**src/rtl/text_render.sv**
```systemverilog
// Character-cell text renderer: walks a text RAM and a font ROM to turn a text page into per-pixel colour indices.
// Optional macro TEXT_CURSOR_EN adds a frame-rate blinking cursor that swaps a cell's fg/bg colours.
`timescale 1ns/1ps

module text_render #(
  parameter int WORD       = 32,
  parameter int ADDRW      = 12,
  parameter int COLS       = 80,
  parameter int ROWS       = 30,
  parameter int GLYPH_W    = 8,
  parameter int GLYPH_H    = 16,
  parameter int CIDXW      = 4,
  parameter int FONT_ADDRW = 12
) (
  input  logic                  clk_pix,
  input  logic                  rst_pix_n,
  input  logic                  frame,
  input  logic                  line,
  input  logic                  de,
  output logic [ADDRW-1:0]      addr_disp,
  input  logic [WORD-1:0]       dout_disp,
  output logic [FONT_ADDRW-1:0] font_addr,
  input  logic [GLYPH_W-1:0]    font_data,
  input  logic [6:0]            cursor_col,
  input  logic [4:0]            cursor_row,
  input  logic                  cursor_en,
  output logic                  pix_de,
  output logic [CIDXW-1:0]      pix_cidx
);

  localparam int GXW = (GLYPH_W > 1) ? $clog2(GLYPH_W) : 1;
  localparam int GYW = (GLYPH_H > 1) ? $clog2(GLYPH_H) : 1;
  localparam logic [GXW-1:0]   GX_LAST  = GXW'(GLYPH_W - 1);
  localparam logic [GYW-1:0]   GY_LAST  = GYW'(GLYPH_H - 1);
  localparam logic [4:0]       ROW_LAST = 5'(ROWS - 1);
  localparam logic [ADDRW-1:0] COLS_A   = ADDRW'(COLS);

  typedef enum logic {
    ST_WAIT = 1'b0,
    ST_RUN  = 1'b1
  } state_t;

  // Reset asserts asynchronously but is released through a two-flop synchroniser.
  logic r_rst_meta;
  logic r_rst_sync;

  always_ff @(posedge clk_pix or negedge rst_pix_n) begin
    if (!rst_pix_n) begin
      r_rst_meta <= 1'b0;
      r_rst_sync <= 1'b0;
    end else begin
      r_rst_meta <= 1'b1;
      r_rst_sync <= r_rst_meta;
    end
  end

  state_t r_state;
  state_t w_state_next;
  logic   w_frame;
  logic   w_active;
  logic   w_de0;

  assign w_frame  = frame & r_rst_sync;
  assign w_active = (r_state == ST_RUN);

  always_ff @(posedge clk_pix or negedge rst_pix_n) begin
    if (!rst_pix_n) begin
      r_state <= ST_WAIT;
    end else begin
      r_state <= w_state_next;
    end
  end

  // Nothing reaches the pixel pipeline until the first frame pulse after reset.
  always_comb begin
    w_state_next = r_state;
    w_de0        = 1'b0;
    case (r_state)
      ST_WAIT: begin
        if (w_frame) begin
          w_state_next = ST_RUN;
        end
      end
      ST_RUN: begin
        w_de0 = de;
      end
      default: begin
        w_state_next = ST_WAIT;
      end
    endcase
  end

  logic [ADDRW-1:0] r_row_base;
  logic [ADDRW-1:0] r_addr;
  logic [GYW-1:0]   r_gy;
  logic [GXW-1:0]   r_gx;
  logic [6:0]       r_col;
  logic [4:0]       r_row;
  logic             r_first;

  logic [ADDRW-1:0] w_row_base_next;
  logic [ADDRW-1:0] w_addr_next;
  logic [GYW-1:0]   w_gy_next;
  logic [GXW-1:0]   w_gx_next;
  logic [6:0]       w_col_next;
  logic [4:0]       w_row_next;
  logic             w_first_next;
  logic [ADDRW-1:0] w_base_adv;

  assign w_base_adv = (r_row == ROW_LAST) ? '0 : r_row_base + COLS_A;

  // frame outranks line, and both outrank de counting in the same cycle.
  always_comb begin
    w_row_base_next = r_row_base;
    w_addr_next     = r_addr;
    w_gy_next       = r_gy;
    w_gx_next       = r_gx;
    w_col_next      = r_col;
    w_row_next      = r_row;
    w_first_next    = r_first;
    if (w_frame) begin
      w_row_base_next = '0;
      w_addr_next     = '0;
      w_gy_next       = '0;
      w_gx_next       = '0;
      w_col_next      = '0;
      w_row_next      = '0;
      w_first_next    = ~line;
    end else if (w_active && line) begin
      w_gx_next    = '0;
      w_col_next   = '0;
      w_first_next = 1'b0;
      w_addr_next  = r_row_base;
      if (!r_first) begin
        if (r_gy == GY_LAST) begin
          w_gy_next       = '0;
          w_row_base_next = w_base_adv;
          w_addr_next     = w_base_adv;
          w_row_next      = (r_row == ROW_LAST) ? 5'd0 : r_row + 5'd1;
        end else begin
          w_gy_next = r_gy + GYW'(1);
        end
      end
    end else if (w_active && de) begin
      if (r_gx == GX_LAST) begin
        w_gx_next   = '0;
        w_addr_next = r_addr + ADDRW'(1);
        w_col_next  = r_col + 7'd1;
      end else begin
        w_gx_next = r_gx + GXW'(1);
      end
    end
  end

  always_ff @(posedge clk_pix or negedge rst_pix_n) begin
    if (!rst_pix_n) begin
      r_row_base <= '0;
      r_addr     <= '0;
      r_gy       <= '0;
      r_gx       <= '0;
      r_col      <= '0;
      r_row      <= '0;
      r_first    <= 1'b0;
    end else begin
      r_row_base <= w_row_base_next;
      r_addr     <= w_addr_next;
      r_gy       <= w_gy_next;
      r_gx       <= w_gx_next;
      r_col      <= w_col_next;
      r_row      <= w_row_next;
      r_first    <= w_first_next;
    end
  end

  assign addr_disp = r_addr;

  logic w_cur_hit;

`ifdef TEXT_CURSOR_EN
  logic [5:0] r_blink;

  // The first frame after reset only arms the renderer, so frame n sees blink == n.
  always_ff @(posedge clk_pix or negedge rst_pix_n) begin
    if (!rst_pix_n) begin
      r_blink <= '0;
    end else if (w_frame && w_active) begin
      r_blink <= r_blink + 6'd1;
    end
  end

  assign w_cur_hit = cursor_en & r_blink[5] & (r_col == cursor_col) & (r_row == cursor_row);
`else
  logic w_unused_cursor;
  assign w_unused_cursor = ^{cursor_col, cursor_row, cursor_en};
  assign w_cur_hit       = 1'b0;
`endif

  logic w_unused_dout;
  assign w_unused_dout = ^dout_disp;

  // Stage 1: the text word arrives this cycle, so the font lookup address is formed combinationally.
  logic           r_de1;
  logic [GXW-1:0] r_gx1;
  logic [GYW-1:0] r_gy1;
  logic           r_cur1;

  always_ff @(posedge clk_pix or negedge rst_pix_n) begin
    if (!rst_pix_n) begin
      r_de1  <= 1'b0;
      r_gx1  <= '0;
      r_gy1  <= '0;
      r_cur1 <= 1'b0;
    end else begin
      r_de1  <= w_de0;
      r_gx1  <= r_gx;
      r_gy1  <= r_gy;
      r_cur1 <= w_cur_hit;
    end
  end

  logic [CIDXW-1:0] w_fg;
  logic [CIDXW-1:0] w_bg;
  logic [8+GYW-1:0] w_font_full;

  assign w_fg        = dout_disp[WORD-1 -: CIDXW];
  assign w_bg        = dout_disp[WORD-1-CIDXW -: CIDXW];
  assign w_font_full = {dout_disp[7:0], r_gy1};
  assign font_addr   = r_de1 ? FONT_ADDRW'(w_font_full) : '0;

  // Stage 2: font row arrives this cycle; colours are swapped here for the cursor cell.
  logic             r_de2;
  logic [GXW-1:0]   r_gx2;
  logic [CIDXW-1:0] r_fg2;
  logic [CIDXW-1:0] r_bg2;

  always_ff @(posedge clk_pix or negedge rst_pix_n) begin
    if (!rst_pix_n) begin
      r_de2 <= 1'b0;
      r_gx2 <= '0;
      r_fg2 <= '0;
      r_bg2 <= '0;
    end else begin
      r_de2 <= r_de1;
      r_gx2 <= r_gx1;
      r_fg2 <= r_cur1 ? w_bg : w_fg;
      r_bg2 <= r_cur1 ? w_fg : w_bg;
    end
  end

  logic [GXW-1:0] w_bit_sel;
  logic           r_pix_de;
  logic [CIDXW-1:0] r_pix_cidx;

  assign w_bit_sel = GX_LAST - r_gx2;

  always_ff @(posedge clk_pix or negedge rst_pix_n) begin
    if (!rst_pix_n) begin
      r_pix_de   <= 1'b0;
      r_pix_cidx <= '0;
    end else begin
      r_pix_de   <= r_de2;
      r_pix_cidx <= r_de2 ? (font_data[w_bit_sel] ? r_fg2 : r_bg2) : '0;
    end
  end

  assign pix_de   = r_pix_de;
  assign pix_cidx = r_pix_cidx;

endmodule

```
**config.mk**
```make
export PLATFORM = ihp-sg13g2
export DESIGN_NAME = text_render
export DESIGN_NICKNAME = d
export VERILOG_FILES = /design/src/rtl/text_render.sv
export SDC_FILE = /design/constraint.sdc
export NUM_CORES = 1
export LEC_CHECK = 0
export BUFFER_PORTS_ARGS = -buffer_cell sg13g2_buf_2
export CORE_UTILIZATION = 53
export CTS_CLUSTER_SIZE = 5
export DETAILED_ROUTE_END_ITERATION = 8
export PLACE_DENSITY = 0.81
export RECOVER_POWER = 100
export SYNTH_ARGS = -nofsm -noshare
export SYNTH_HDL_FRONTEND = slang
export SYNTH_SLANG_ARGS = --single-unit
```
**constraint.sdc**
```tcl
create_clock -name clk_pix -period 1.3 [get_ports clk_pix]
set_clock_uncertainty 0.05 [all_clocks]
set_input_delay 0.065 -clock clk_pix [delete_from_list [all_inputs] [get_ports clk_pix]]
set_output_delay 0.065 -clock clk_pix [all_outputs]
set_load 0.05 [all_outputs]
```
# Word level (Yosys, flattened, before mapping)
# Cells that the tools add are included.
# word_totals
register_bits	65
inputBits	58
output_inout_bits	29
word_cells	72
# classes
n_addsub	6
order_cmp	1
n_eq_ne	4
n_mux	32
bitwise	2
reduce_logical	9
# ops
operator	count
two-way mux 12 bit	10
two-way mux 5 bit	5
two-way mux 4 bit	6
adder 12 x 1 -> 12 bit, second input constant	1
adder 12 x 7 -> 12 bit, second input constant	1
two-way mux 3 bit	4
two-way mux 1 bit	6
nonzero test 3 bit	2
adder 5 x 1 -> 5 bit, second input constant	1
== test 5 bit, second input constant	1
adder 4 x 1 -> 4 bit, second input constant	1
== test 4 bit, second input constant	1
less-than comparator 3 x 4 -> 1 bit, second input constant	1
AND reduction 2 bit	2
nonzero test 2 bit	2
adder 3 x 1 -> 3 bit, second input constant	1
binary-select mux 1 bit (select 3 bit)	1
== test 3 bit, second input constant	1
AND reduction 3 bit	1
subtractor 3 bit, first input constant	1
logical AND 1 bit	2
!= test 2 bit, second input constant	1
AND 1 bit	1
NOT 1 bit	1

# Longest topological paths before layout
# Gate-level depths: netlist (run 1).
# logic_depth
depth_word	6
ltp_mapped	6
ltp_nobuf	5

# Worst setup path before layout (run 1)
# Ideal clock, no wire load.
# synth_timing
path_kind	register -> register
start	register r_addr[0], in the netlist addr_disp[0]
end	register r_addr[11], in the netlist addr_disp[11]
setup_time_ns	0.138
arrival_ns	1.129
required_time_ns	1.112
setup_slack_ns	-0.017
stages_incl_launch_ff	6
path_buffers	0
synth_period_minus_slack_ns	1.317
cell_sequence	dfrbpq_1 and3_1 nand4_1 nor4_1 xnor2_1 a221oi_1
# synth_via
elab_chain_cells	5
# synth_lines
item	line_no	rtl
start, declared	94	logic [ADDRW-1:0] r_addr;
start signal, assigned	166	r_addr <= w_addr_next;
adder 12 x 1 -> 12 bit	147	w_addr_next = r_addr + ADDRW'(1);
two-way mux 12 bit	145	if (r_gx == GX_LAST) begin
two-way mux 12 bit	144	end else if (w_active && de) begin
two-way mux 12 bit	129	end else if (w_active && line) begin
two-way mux 12 bit	121	if (w_frame) begin
# No other way between the ends. The select of a mux whose other input is x is not followed.
# A chain may end at the register's enable or synchronous reset.

# Final worst setup path (run 1)
# layout_timing
start	register r_gy[2]
end	register r_addr[8], in the netlist addr_disp[8]
# layout_via
elab_chain_cells	5
# layout_lines
item	line_no	rtl
start, declared	95	logic [GYW-1:0] r_gy;
start signal, assigned	167	r_gy <= w_gy_next;
== test 4 bit	135	if (r_gy == GY_LAST) begin
two-way mux 12 bit	--	
two-way mux 12 bit	134	if (!r_first) begin
two-way mux 12 bit	129	
two-way mux 12 bit	121	
# No other way between the ends.

==> impl_metrics.tcl, run 1 <==
set metrics [dict create \
    grt_pass1_vias 2702 \
    fillers 467 \
    violations "max-fanout violations" \
    path_buf_inv 1 \
    end_kind "flip-flop" \
    dp_cells 382 \
    final_nets 478 \
    rows 26 \
    avgSynthCellArea_um2 18.6 \
    ys_top_cells_by_area "dfrbpq_1 57%, and2_1 4.9%, nand3_1 3.3%, nor2_1 3.1%, a21oi_1 3.1%" \
    core-area_um2 10000 \
    start_util_pct 55.5 \
    die_area_um2 18900 \
    metal4_length_um 359 \
    cts-htree-levels 4 \
    critPathTopFamily "simple AND/OR/NAND/NOR gates" \
    worst_slew_pin_slew_ns 0.236 \
    ys_ff_latch 65 \
    track_usage_pct 8.03 \
    ys_types 31 \
    syn_nets 357 \
    cp_cell_sequence "nand3_1 > buf_2 > nor2_2 > nand4_1 > nand4_1 > and3_1" \
    required_ns 1.46 \
    pwr_density_cell_nw_per_um2 693 \
    netlist_top_cells_count "65 x dfrbpq_1, 30 x and2_1, 24 x nor2_1, 20 x nand3_1" \
    worst_hold_path_type "reg2reg" \
    slowest_delay_ns 0.23 \
    clkSinkCount 65 \
    syn_area_um2 5550 \
    setup_viol 0 \
    pin_count 87 \
    cts_root_buf "buf_4" \
    avgViaCountPerCell 6.25 \
    wl_mm 10.7 \
    die_h_um 137 \
    period_share_pct 95.4 \
    fin_crit_ns 1.24 \
    cpMostUsedCell "nand4_1" \
    yosysMostFrequentCell "dfrbpq_1" \
    tritoncts "built" \
    wl_metal3_mm 4.77 \
    leakagePower_uw 0.232 \
    relSlewSlack_pct 90.6 \
    cp-start-kind "flip-flop" \
    synth_top_cell_by_area "dfrbpq_1" \
    routabilityCongestion 0.559 \
    grt-ovfl-total 0 \
    fanout_violations 1 \
    first_pass_iters 4 \
    critical_path_class "reg2reg" \
    drtAntennaViolNets 0 \
    worst_path_max_delay_cell "dfrbpq_1" \
    max_freq_ghz 0.806 \
    drt_iter0_drc 213 \
    slew_viol_final 0 \
    place_area_um2 6270 \
    yosys.area.top_type_share_pct 57.3 \
    port_buffers 57 \
    fp.dieW_um 137 \
    hold_viol_final 0 \
    yosysWarnings 1 \
    finalPower_uw 4850 \
    dpl.hpwl_mm 8.07 \
    cts_buffers 17 \
    cap_violations 0 \
    stdcell_area_um2 7010 \
    fin_util_pct 70.0 \
    outcome "complete, but fails checks" \
    grt_start_max_net_pins 17 \
    peakVddDrop_uv 9070 \
    wl_metal2_mm 5.61 \
    critPathMaxFanout 7 \
    final_layout_size_suffix_gt1_share_pct 16.6 \
    vias 2708 \
    clockBufferDepth 2 \
    tap_cells 0 \
    ys_seq_area_share_pct 57.3 \
    clkTransAtPathRegs_ns 0.03 \
    synth-main-ff-cell "dfrbpq_1" \
    area_growth_pct 26.1 \
    antenna_found_initial 0 \
    antenna_cells 0 \
    crit_arrival_ns 1.40 \
    grt_pass1_wl_mm 17.2 \
    route.detailed.wl_per_inst_um 24.8 \
    final_cell_count_no_fill 433 \
    clkLatencyLatePin_ns 0.33 \
    synthCells 299 \
    drc 0 \
]
-- placed cells by master (no fill, tap or decap), drive strengths merged --
master | synthesis | routed
mux4 | 2 | 2
o21ai | 16 | 16
inv | 9 | 24
nor2b | 1 | 1
or2 | 3 | 3
mux2 | 7 | 7
nand2 | 20 | 20
a221oi | 7 | 7
nor4 | 5 | 5
buf | 8 | 115
and3 | 7 | 7
and4 | 4 | 4
nand2b | 3 | 3
tiehi | 1 | 1
or3 | 1 | 1
a21oi | 19 | 19
nand3b | 2 | 2
a21o | 3 | 3
and2 | 30 | 30
xor2 | 5 | 5
xnor2 | 10 | 10
dfrbpq | 65 | 65
nand4 | 10 | 10
dlygate4sd3 | 0 | 12
nor3 | 6 | 6
nand3 | 20 | 20
a22oi | 10 | 10
nor2 | 25 | 25
-- report_power, final --
part	internal (uW)	switching, uW
clock	960	575
combinational	158	248
sequential	2860	56.2
total	3970	880
-- area by class of cell --
class	instances	area (um^2)	area share (%)
multi-input cells	216	2300	32.8
clock inverters	15	81.6	1.17
inverters	9	49.0	0.699
clock buffers	17	392	5.59
flip-flops and latches	65	3190	45.6
repair buffers	110	987	14.1
tie cells	1	7.26	0.104
-- worst register-to-register path, stage delays in order, from the launching register on --
cell and delay [ns]:
dfrbpq_1 0.23, nand3_1 0.10, buf_2 0.13, nor2_2 0.15, nand4_1 0.23, nand4_1 0.10
and3_1 0.14
-- timing repair --
| item | 4_1_cts | 5_1_grt |
|---|---|---|
| setup endpoints to repair | 0 | 20 |
| hold buffers | 12 | 0 |
| setup buffers | 0 | 7 |
| endpoints found under the hold margin | 17 | 0 |
| gates resized for setup | 0 | 12 |
-- path summary, 6_finish.rpt --
| check | from | endpoint | slack, ns | cells past startpoint |
|---|---|---|---|---|
| min in group asynchronous | rst_pix_n | r_gx[2] | 0.37 | 2 |
| hold / removal | r_gx1[1] | r_gx2[1] | 0.14 | 0 |
| hold reg to reg | r_gx1[1] | r_gx2[1] | 0.14 | 0 |
| setup / recovery | r_gy[2] | addr_disp[8] | 0.06 | 6 |
| setup reg to reg | r_gy[2] | addr_disp[8] | 0.06 | 6 |
| max in group asynchronous | rst_pix_n | r_row[3] | 0.31 | 4 |
-- cells by family after synthesis --
| kind of cell | synth area share (%) |
|---|---|
| flops | 57.3 |
| buf+inv | 2.06 |
| simple gates | 22.7 |
| other cells | 0.131 |
| xor+xnor | 3.92 |
| mux | 3.66 |
| compound gates | 10.2 |
-- sequential cells by signal, indices dropped and copies added (netlist names), 4 cells and up --
signal      cells
addr_disp      12
pix_cidx        4
r_bg2           4
r_fg2           4
r_gy            4
r_gy1           4
r_row           5
r_row_base     12
-- through the flow --
stage                     hold slack [ns]  setup slack, ns  setup TNS, ns
after global routing                0.117          -0.0321        -0.0548
after global placement              0.107           0.0777              0
final                               0.144           0.0598              0
after CTS                           0.136           0.0341              0
after detailed placement            0.108           0.0495              0
after floorplan                    0.0472          0.00962              0
-- metal layers --
metal	vias to the layer above	track usage, %	part of all wire [%]
Metal5	-	0	0
Metal4	0	0.147	3.3
Metal3	85	12.4	44
Metal2	1244	20.7	52
Metal1	1379	-	-
(Power assumes the default switching activity.)
==> run 2, diff against run 1 <==
==> constraint.sdc (replaced) <==
create_clock -name clk_pix -period 1.3 [get_ports clk_pix]
set_clock_uncertainty 0.05 [all_clocks]
set_input_delay 0.26 -clock clk_pix [delete_from_list [all_inputs] [get_ports clk_pix]]
set_output_delay 0.26 -clock clk_pix [all_outputs]
set_load 0.05 [all_outputs]
==> run 2 against run 1 <==
Net effect:
- the flow still finishes with violations (max-fanout violations)
- cell area decreased by 0.21%
- setup slack got worse by 0.023 ns
- critical endpoint unchanged
- sequential cell count did not move
- final cell count grew 1.2%
- sequential power about the same
- die area unchanged
- fmax decreased by 1.8%
- sequential share of layout area grew 0.095 points
- register-to-register slack got worse by 0.02 ns
- worst hold slack worse by 0.10 ns
- clock-buffer cell count unchanged
- highest routed layer unchanged
==> impl_metrics.tcl, run 2 (synthesis results as in run 1) <==
set metrics [dict create \
    cap_violations 0 \
    clkTransAtPathRegs_ns 0.04 \
    track_usage_pct 8.10 \
    antenna_cells 0 \
    max_freq_ghz 0.792 \
    pin_count 87 \
    worst_hold_path_type "in2reg" \
    setup_viol 0 \
    drc 0 \
    worst_path_max_delay_cell "dfrbpq_1" \
    finalPower_uw 4860 \
    cts_root_buf "buf_4" \
    rows 26 \
    period_share_pct 97.1 \
    dpl.hpwl_mm 8.29 \
    avgViaCountPerCell 6.16 \
    fin_crit_ns 1.26 \
    hold_viol_final 0 \
    rsz0062_at_grt "true" \
    fanout_violations 1 \
    tap_cells 0 \
    clockBufferDepth 2 \
    clkLatencyLatePin_ns 0.34 \
    grt_pass1_wl_mm 17.0 \
    grt-ovfl-total 0 \
    worst_slew_pin_slew_ns 0.263 \
    core-area_um2 10000 \
    antenna_found_initial 0 \
    drtAntennaViolNets 0 \
    port_buffers 57 \
    first_pass_iters 4 \
    grt_start_max_net_pins 17 \
    end_kind "flip-flop" \
    final_common_cell "buf_1" \
    dp_cells 394 \
    critPathMaxFanout 4 \
    area_growth_pct 25.9 \
    outcome "complete, but fails checks" \
    grt_pass1_vias 2604 \
    routabilityCongestion 0.558 \
    clkSinkCount 65 \
    drt_iter0_drc 223 \
    fp.dieW_um 137 \
    cp-start-kind "flip-flop" \
    cp_cell_sequence "buf_1 > a21o_1 > a22oi_1 > o21ai_1 > nand4_1 > and3_1" \
    route.detailed.wl_per_inst_um 25.0 \
    final_cell_count_no_fill 438 \
    wl_mm 11.0 \
    tritoncts "built" \
    grt_use_metal3_pct 12.0 \
    start_util_pct 55.5 \
    critical_path_class "reg2reg" \
    final_nets 483 \
    grt_use_metal2_pct 21.4 \
    required_ns 1.47 \
    crit_arrival_ns 1.43 \
    leakagePower_uw 0.234 \
    relSlewSlack_pct 89.5 \
    grt_busiest_layer "Metal2" \
    vias 2696 \
    peakVddDrop_uv 10800 \
    die_h_um 137 \
    holdWs_ns 0.0418 \
    cts-htree-levels 4 \
    final_cell_mix "68 x buf_1, 61 x dfrbpq_1, 39 x buf_2" \
    slew_viol_final 0 \
    pwr_density_cell_nw_per_um2 695 \
    final_layout_size_suffix_gt1_share_pct 15.8 \
    die_area_um2 18900 \
    violations "max-fanout violations" \
    gr-usage-metal4_pct 0.269 \
    slowest_delay_ns 0.21 \
    cts_buffers 17 \
]
[run 2: area by class of cell]
class                      count  area (um^2)
clock inverter                15         81.6
multi-input combinational    216         2290
sequential                    65         3190
inverter                       9         49.0
clock buffer                  17          392
fill                         459         3010
tie                            1         7.26
timing repair buffer         115          978
[run 2: path summary, 6_finish.rpt]
check,depth (start not counted),slack [ns],to,startpoint
worst max-delay path,6,0.04,addr_disp[8],r_row_base[4]
worst min-delay path,2,0.04,r_first,line
worst max register to register,6,0.04,addr_disp[8],r_row_base[4]
worst min register to register,0,0.15,r_gx2[1],r_gx1[1]
max in group asynchronous,3,0.49,r_gy1[1],rst_pix_n
min in group asynchronous,2,0.28,r_rst_meta,rst_pix_n
[run 2: per-stage QoR]
stage / setup WS [ns] / cell area (um^2) / utilization, % / setup TNS, ns
after global placement: 0.0418 / 6350 / 63.5 / 0
final: 0.0372 / 6990 / 69.9 / 0
after floorplan: 0.00962 / 5560 / - / 0
after CTS: 0.0351 / 6980 / 69.8 / 0
after global routing: -0.00492 / 6990 / 69.9 / -0.00753
after detailed placement: -0.00226 / 6350 / 63.5 / -0.00226
[run 2: repair_timing]
action	CTS	global route
setup buffers	0	4
pin swaps	0	4
hold endpoints to repair	8	0
setup endpoints to repair	2	26
hold buffers	8	0
resized for setup	3	12
[run 2: power breakdown]
group	switching, uW	internal (uW)
Combinational	250	155
Sequential	56.5	2860
Clock	582	961
Total	888	3970
[run 2: critical path, delay by kind of cell (launching register included)]
| family | cells | cell delay (ns) |
|---|---|---|
| flops | 1 | 0.21 |
| simple gates | 2 | 0.28 |
| buf+inv | 1 | 0.12 |
| compound gates | 3 | 0.47 |
[run 2: per-layer routing]
layer,vias up,wire [um]
Metal5,-,0
Metal4,0,469
Metal3,92,4760
Metal2,1215,5730
Metal1,1389,-
==> run 3, diff against run 2 <==
--- a/config.mk
+++ b/config.mk
@@ -6,6 +6,7 @@
 export NUM_CORES = 1
 export LEC_CHECK = 0
 export BUFFER_PORTS_ARGS = -buffer_cell sg13g2_buf_2
+export CORE_ASPECT_RATIO = 0.8
 export CORE_UTILIZATION = 53
 export CTS_CLUSTER_SIZE = 5
 export DETAILED_ROUTE_END_ITERATION = 8
==> constraint.sdc (replaced) <==
create_clock -name clk_pix -period 1.3 [get_ports clk_pix]
set_clock_uncertainty 0.05 [all_clocks]
set_input_delay 0.26 -clock clk_pix [delete_from_list [all_inputs] [get_ports clk_pix]]
set_output_delay 0.26 -clock clk_pix [all_outputs]
set_load 0.02 [all_outputs]
==> run 3 against run 2 <==
Net effect:
- the flow still finishes with violations (max-fanout violations)
- via count grew 1.3%
- cell area decreased by 0.62%
- power down 0.90%
- final cell count rose by 0.23%
- sequential power barely moved
- critical endpoint is now addr_disp[5]
- largest cell class unchanged
- largest power group unchanged
==> impl_metrics.tcl, run 3 (synthesis results as in run 1) <==
set metrics [dict create \
    drt_iter0_drc 209 \
    clkSinkCount 65 \
    cp-start-kind "flip-flop" \
    holdCritStartpoint "de" \
    setup_viol 0 \
    holdPathEnd "r_de1" \
    worstReg2RegEnd "addr_disp[5]" \
    fanout_violations 1 \
    grt_pass1_wl_mm 17.7 \
    hold_viol_final 0 \
    clkPwrFrac_pct 32.4 \
    avgViaCountPerCell 6.22 \
    internal_power_uw 3970 \
    antenna_found_initial 0 \
    seqCellArea_um2 3190 \
    die_area_um2 18900 \
    fillers 451 \
    pwr_density_cell_nw_per_um2 693 \
    r2r_slack_ns 0.09 \
    first_pass_iters 4 \
    track_usage_pct 8.38 \
    rsz0062_at_grt "false" \
    p_comb_share_pct 7.6 \
    violations "max-fanout violations" \
    dpl.hpwl_mm 8.36 \
    clkLatencyLatePin_ns 0.34 \
    vias 2732 \
    cap_violations 0 \
    slowest_delay_ns 0.20 \
    rows 23 \
    pin_count 87 \
    final_nets 484 \
    final_cell_mix "75 x buf_1, 64 x dfrbpq_1, 33 x buf_2" \
    grt_pass1_vias 2785 \
    final_common_cell "buf_1" \
    fin_tns_setup_ns 0 \
    period_share_pct 93.0 \
    grt_start_max_net_pins 17 \
    routabilityCongestion 0.486 \
    core-area_um2 9890 \
    min_delay_path_depth 2 \
    p_sw_share_pct 17.5 \
    setup_ws_ns 0.0913 \
    r2r-start "r_first" \
    critPathTopFamily "simple AND/OR/NAND/NOR gates" \
    required_ns 1.47 \
    critical_path_class "reg2reg" \
    pwr-share-seq_pct 60.1 \
    clkTransAtPathRegs_ns 0.03 \
    cts_buffers 17 \
    cts_root_buf "buf_4" \
    drtAntennaViolNets 0 \
    die_h_um 127 \
    start_util_pct 56.2 \
    multi_input_area_um2 2260 \
    path_buf_inv 1 \
    relSlewSlack_pct 88.4 \
    critPathMaxFanout 4 \
    finalPower_uw 4820 \
    fin_util_pct 70.2 \
    area_growth_pct 25.1 \
    clockBufferDepth 2 \
    peakVddDrop_uv 10100 \
    antenna_cells 0 \
    slew_viol_final 0 \
    leakagePower_uw 0.228 \
    worst-r2r-cell-count 6 \
    wl_mm 11.0 \
    fp.dieW_um 149 \
    port_buffers 57 \
    max_freq_ghz 0.827 \
    holdWs_ns 0.0744 \
    worst_hold_path_type "in2reg" \
    p_sw_uw 843 \
    worst_path_max_delay_cell "dfrbpq_1" \
    cts-htree-levels 4 \
    route.detailed.wl_per_inst_um 25.1 \
    crit_arrival_ns 1.38 \
    drc 0 \
    grt-ovfl-total 0 \
    outcome "complete, but fails checks" \
    dp_slack_ns 0.0116 \
    fin_crit_ns 1.21 \
    worst_slew_pin_slew_ns 0.291 \
    end_kind "flip-flop" \
    tap_cells 0 \
    cp_cell_sequence "nand2b_2 > buf_1 > nor4_1 > a21oi_1 > a221oi_1 > nand3b_1" \
    tritoncts "built" \
    final_layout_size_suffix_gt1_share_pct 13.0 \
]
==> run 3: cell types whose count changed in the layout (fill, tap and decap cells not counted), sizes merged <==
cell / change
buf: +1
==> run 3: worst max path at each step <==
| stage | start | to | slack [ns] | cells past startpoint |
|---|---|---|---|---|
| floorplan | de | addr_disp[11] | 0.08 | 5 |
| global placement | de | addr_disp[10] | 0.02 | 7 |
| detailed placement | de | addr_disp[10] | 0.01 | 7 |
| CTS | r_de1 | font_addr[4] | 0.03 | 3 |
| global route | r_gy[3] | addr_disp[4] | 0.002 | 5 |
| finish | r_first | addr_disp[5] | 0.09 | 6 |
==> run 3: what timing repair did <==
| action | 4_1_cts | 5_1_grt |
|---|---|---|
| endpoints found under the hold margin | 8 | 0 |
| setup buffers | 0 | 2 |
| hold buffers | 8 | 0 |
| setup endpoints to repair | 0 | 20 |
| gates resized for setup | 0 | 7 |
==> run 3: stage by stage <==
step           cells  instance area, um^2
2_1_floorplan    299                 5550
3_3_place_gp     397                 6380
3_5_place_dp     397                 6380
4_1_cts          437                 6980
5_1_grt          439                 6950
6_report         439                 6950
==> run 3: area by class of cell <==
class                   count  area share [%]
repair buffers            116            14.0
inverters                   9           0.705
flip-flops and latches     65            45.9
clock inverters            15            1.18
clock buffers              17            5.64
multi-input cells         216            32.5
tie cells                   1           0.104
==> run 3: routing by layer <==
metal   routed length, um  track usage [%]  up-vias
Metal4                475           0.0973        0
Metal3               5050             13.4       75
Metal1                  -                -     1391
Metal2               5510             20.8     1266
Metal5                  0                0        -
==> run 3: power by group through the flow <==
stage,registers [uW],logic (uW),clock network (uW)
3_3_place_gp,2910,347,0
3_5_place_dp,2920,360,0
4_1_cts,2890,379,1580
6_report,2890,364,1560
2_1_floorplan,2940,157,0
5_1_grt,2900,405,1680
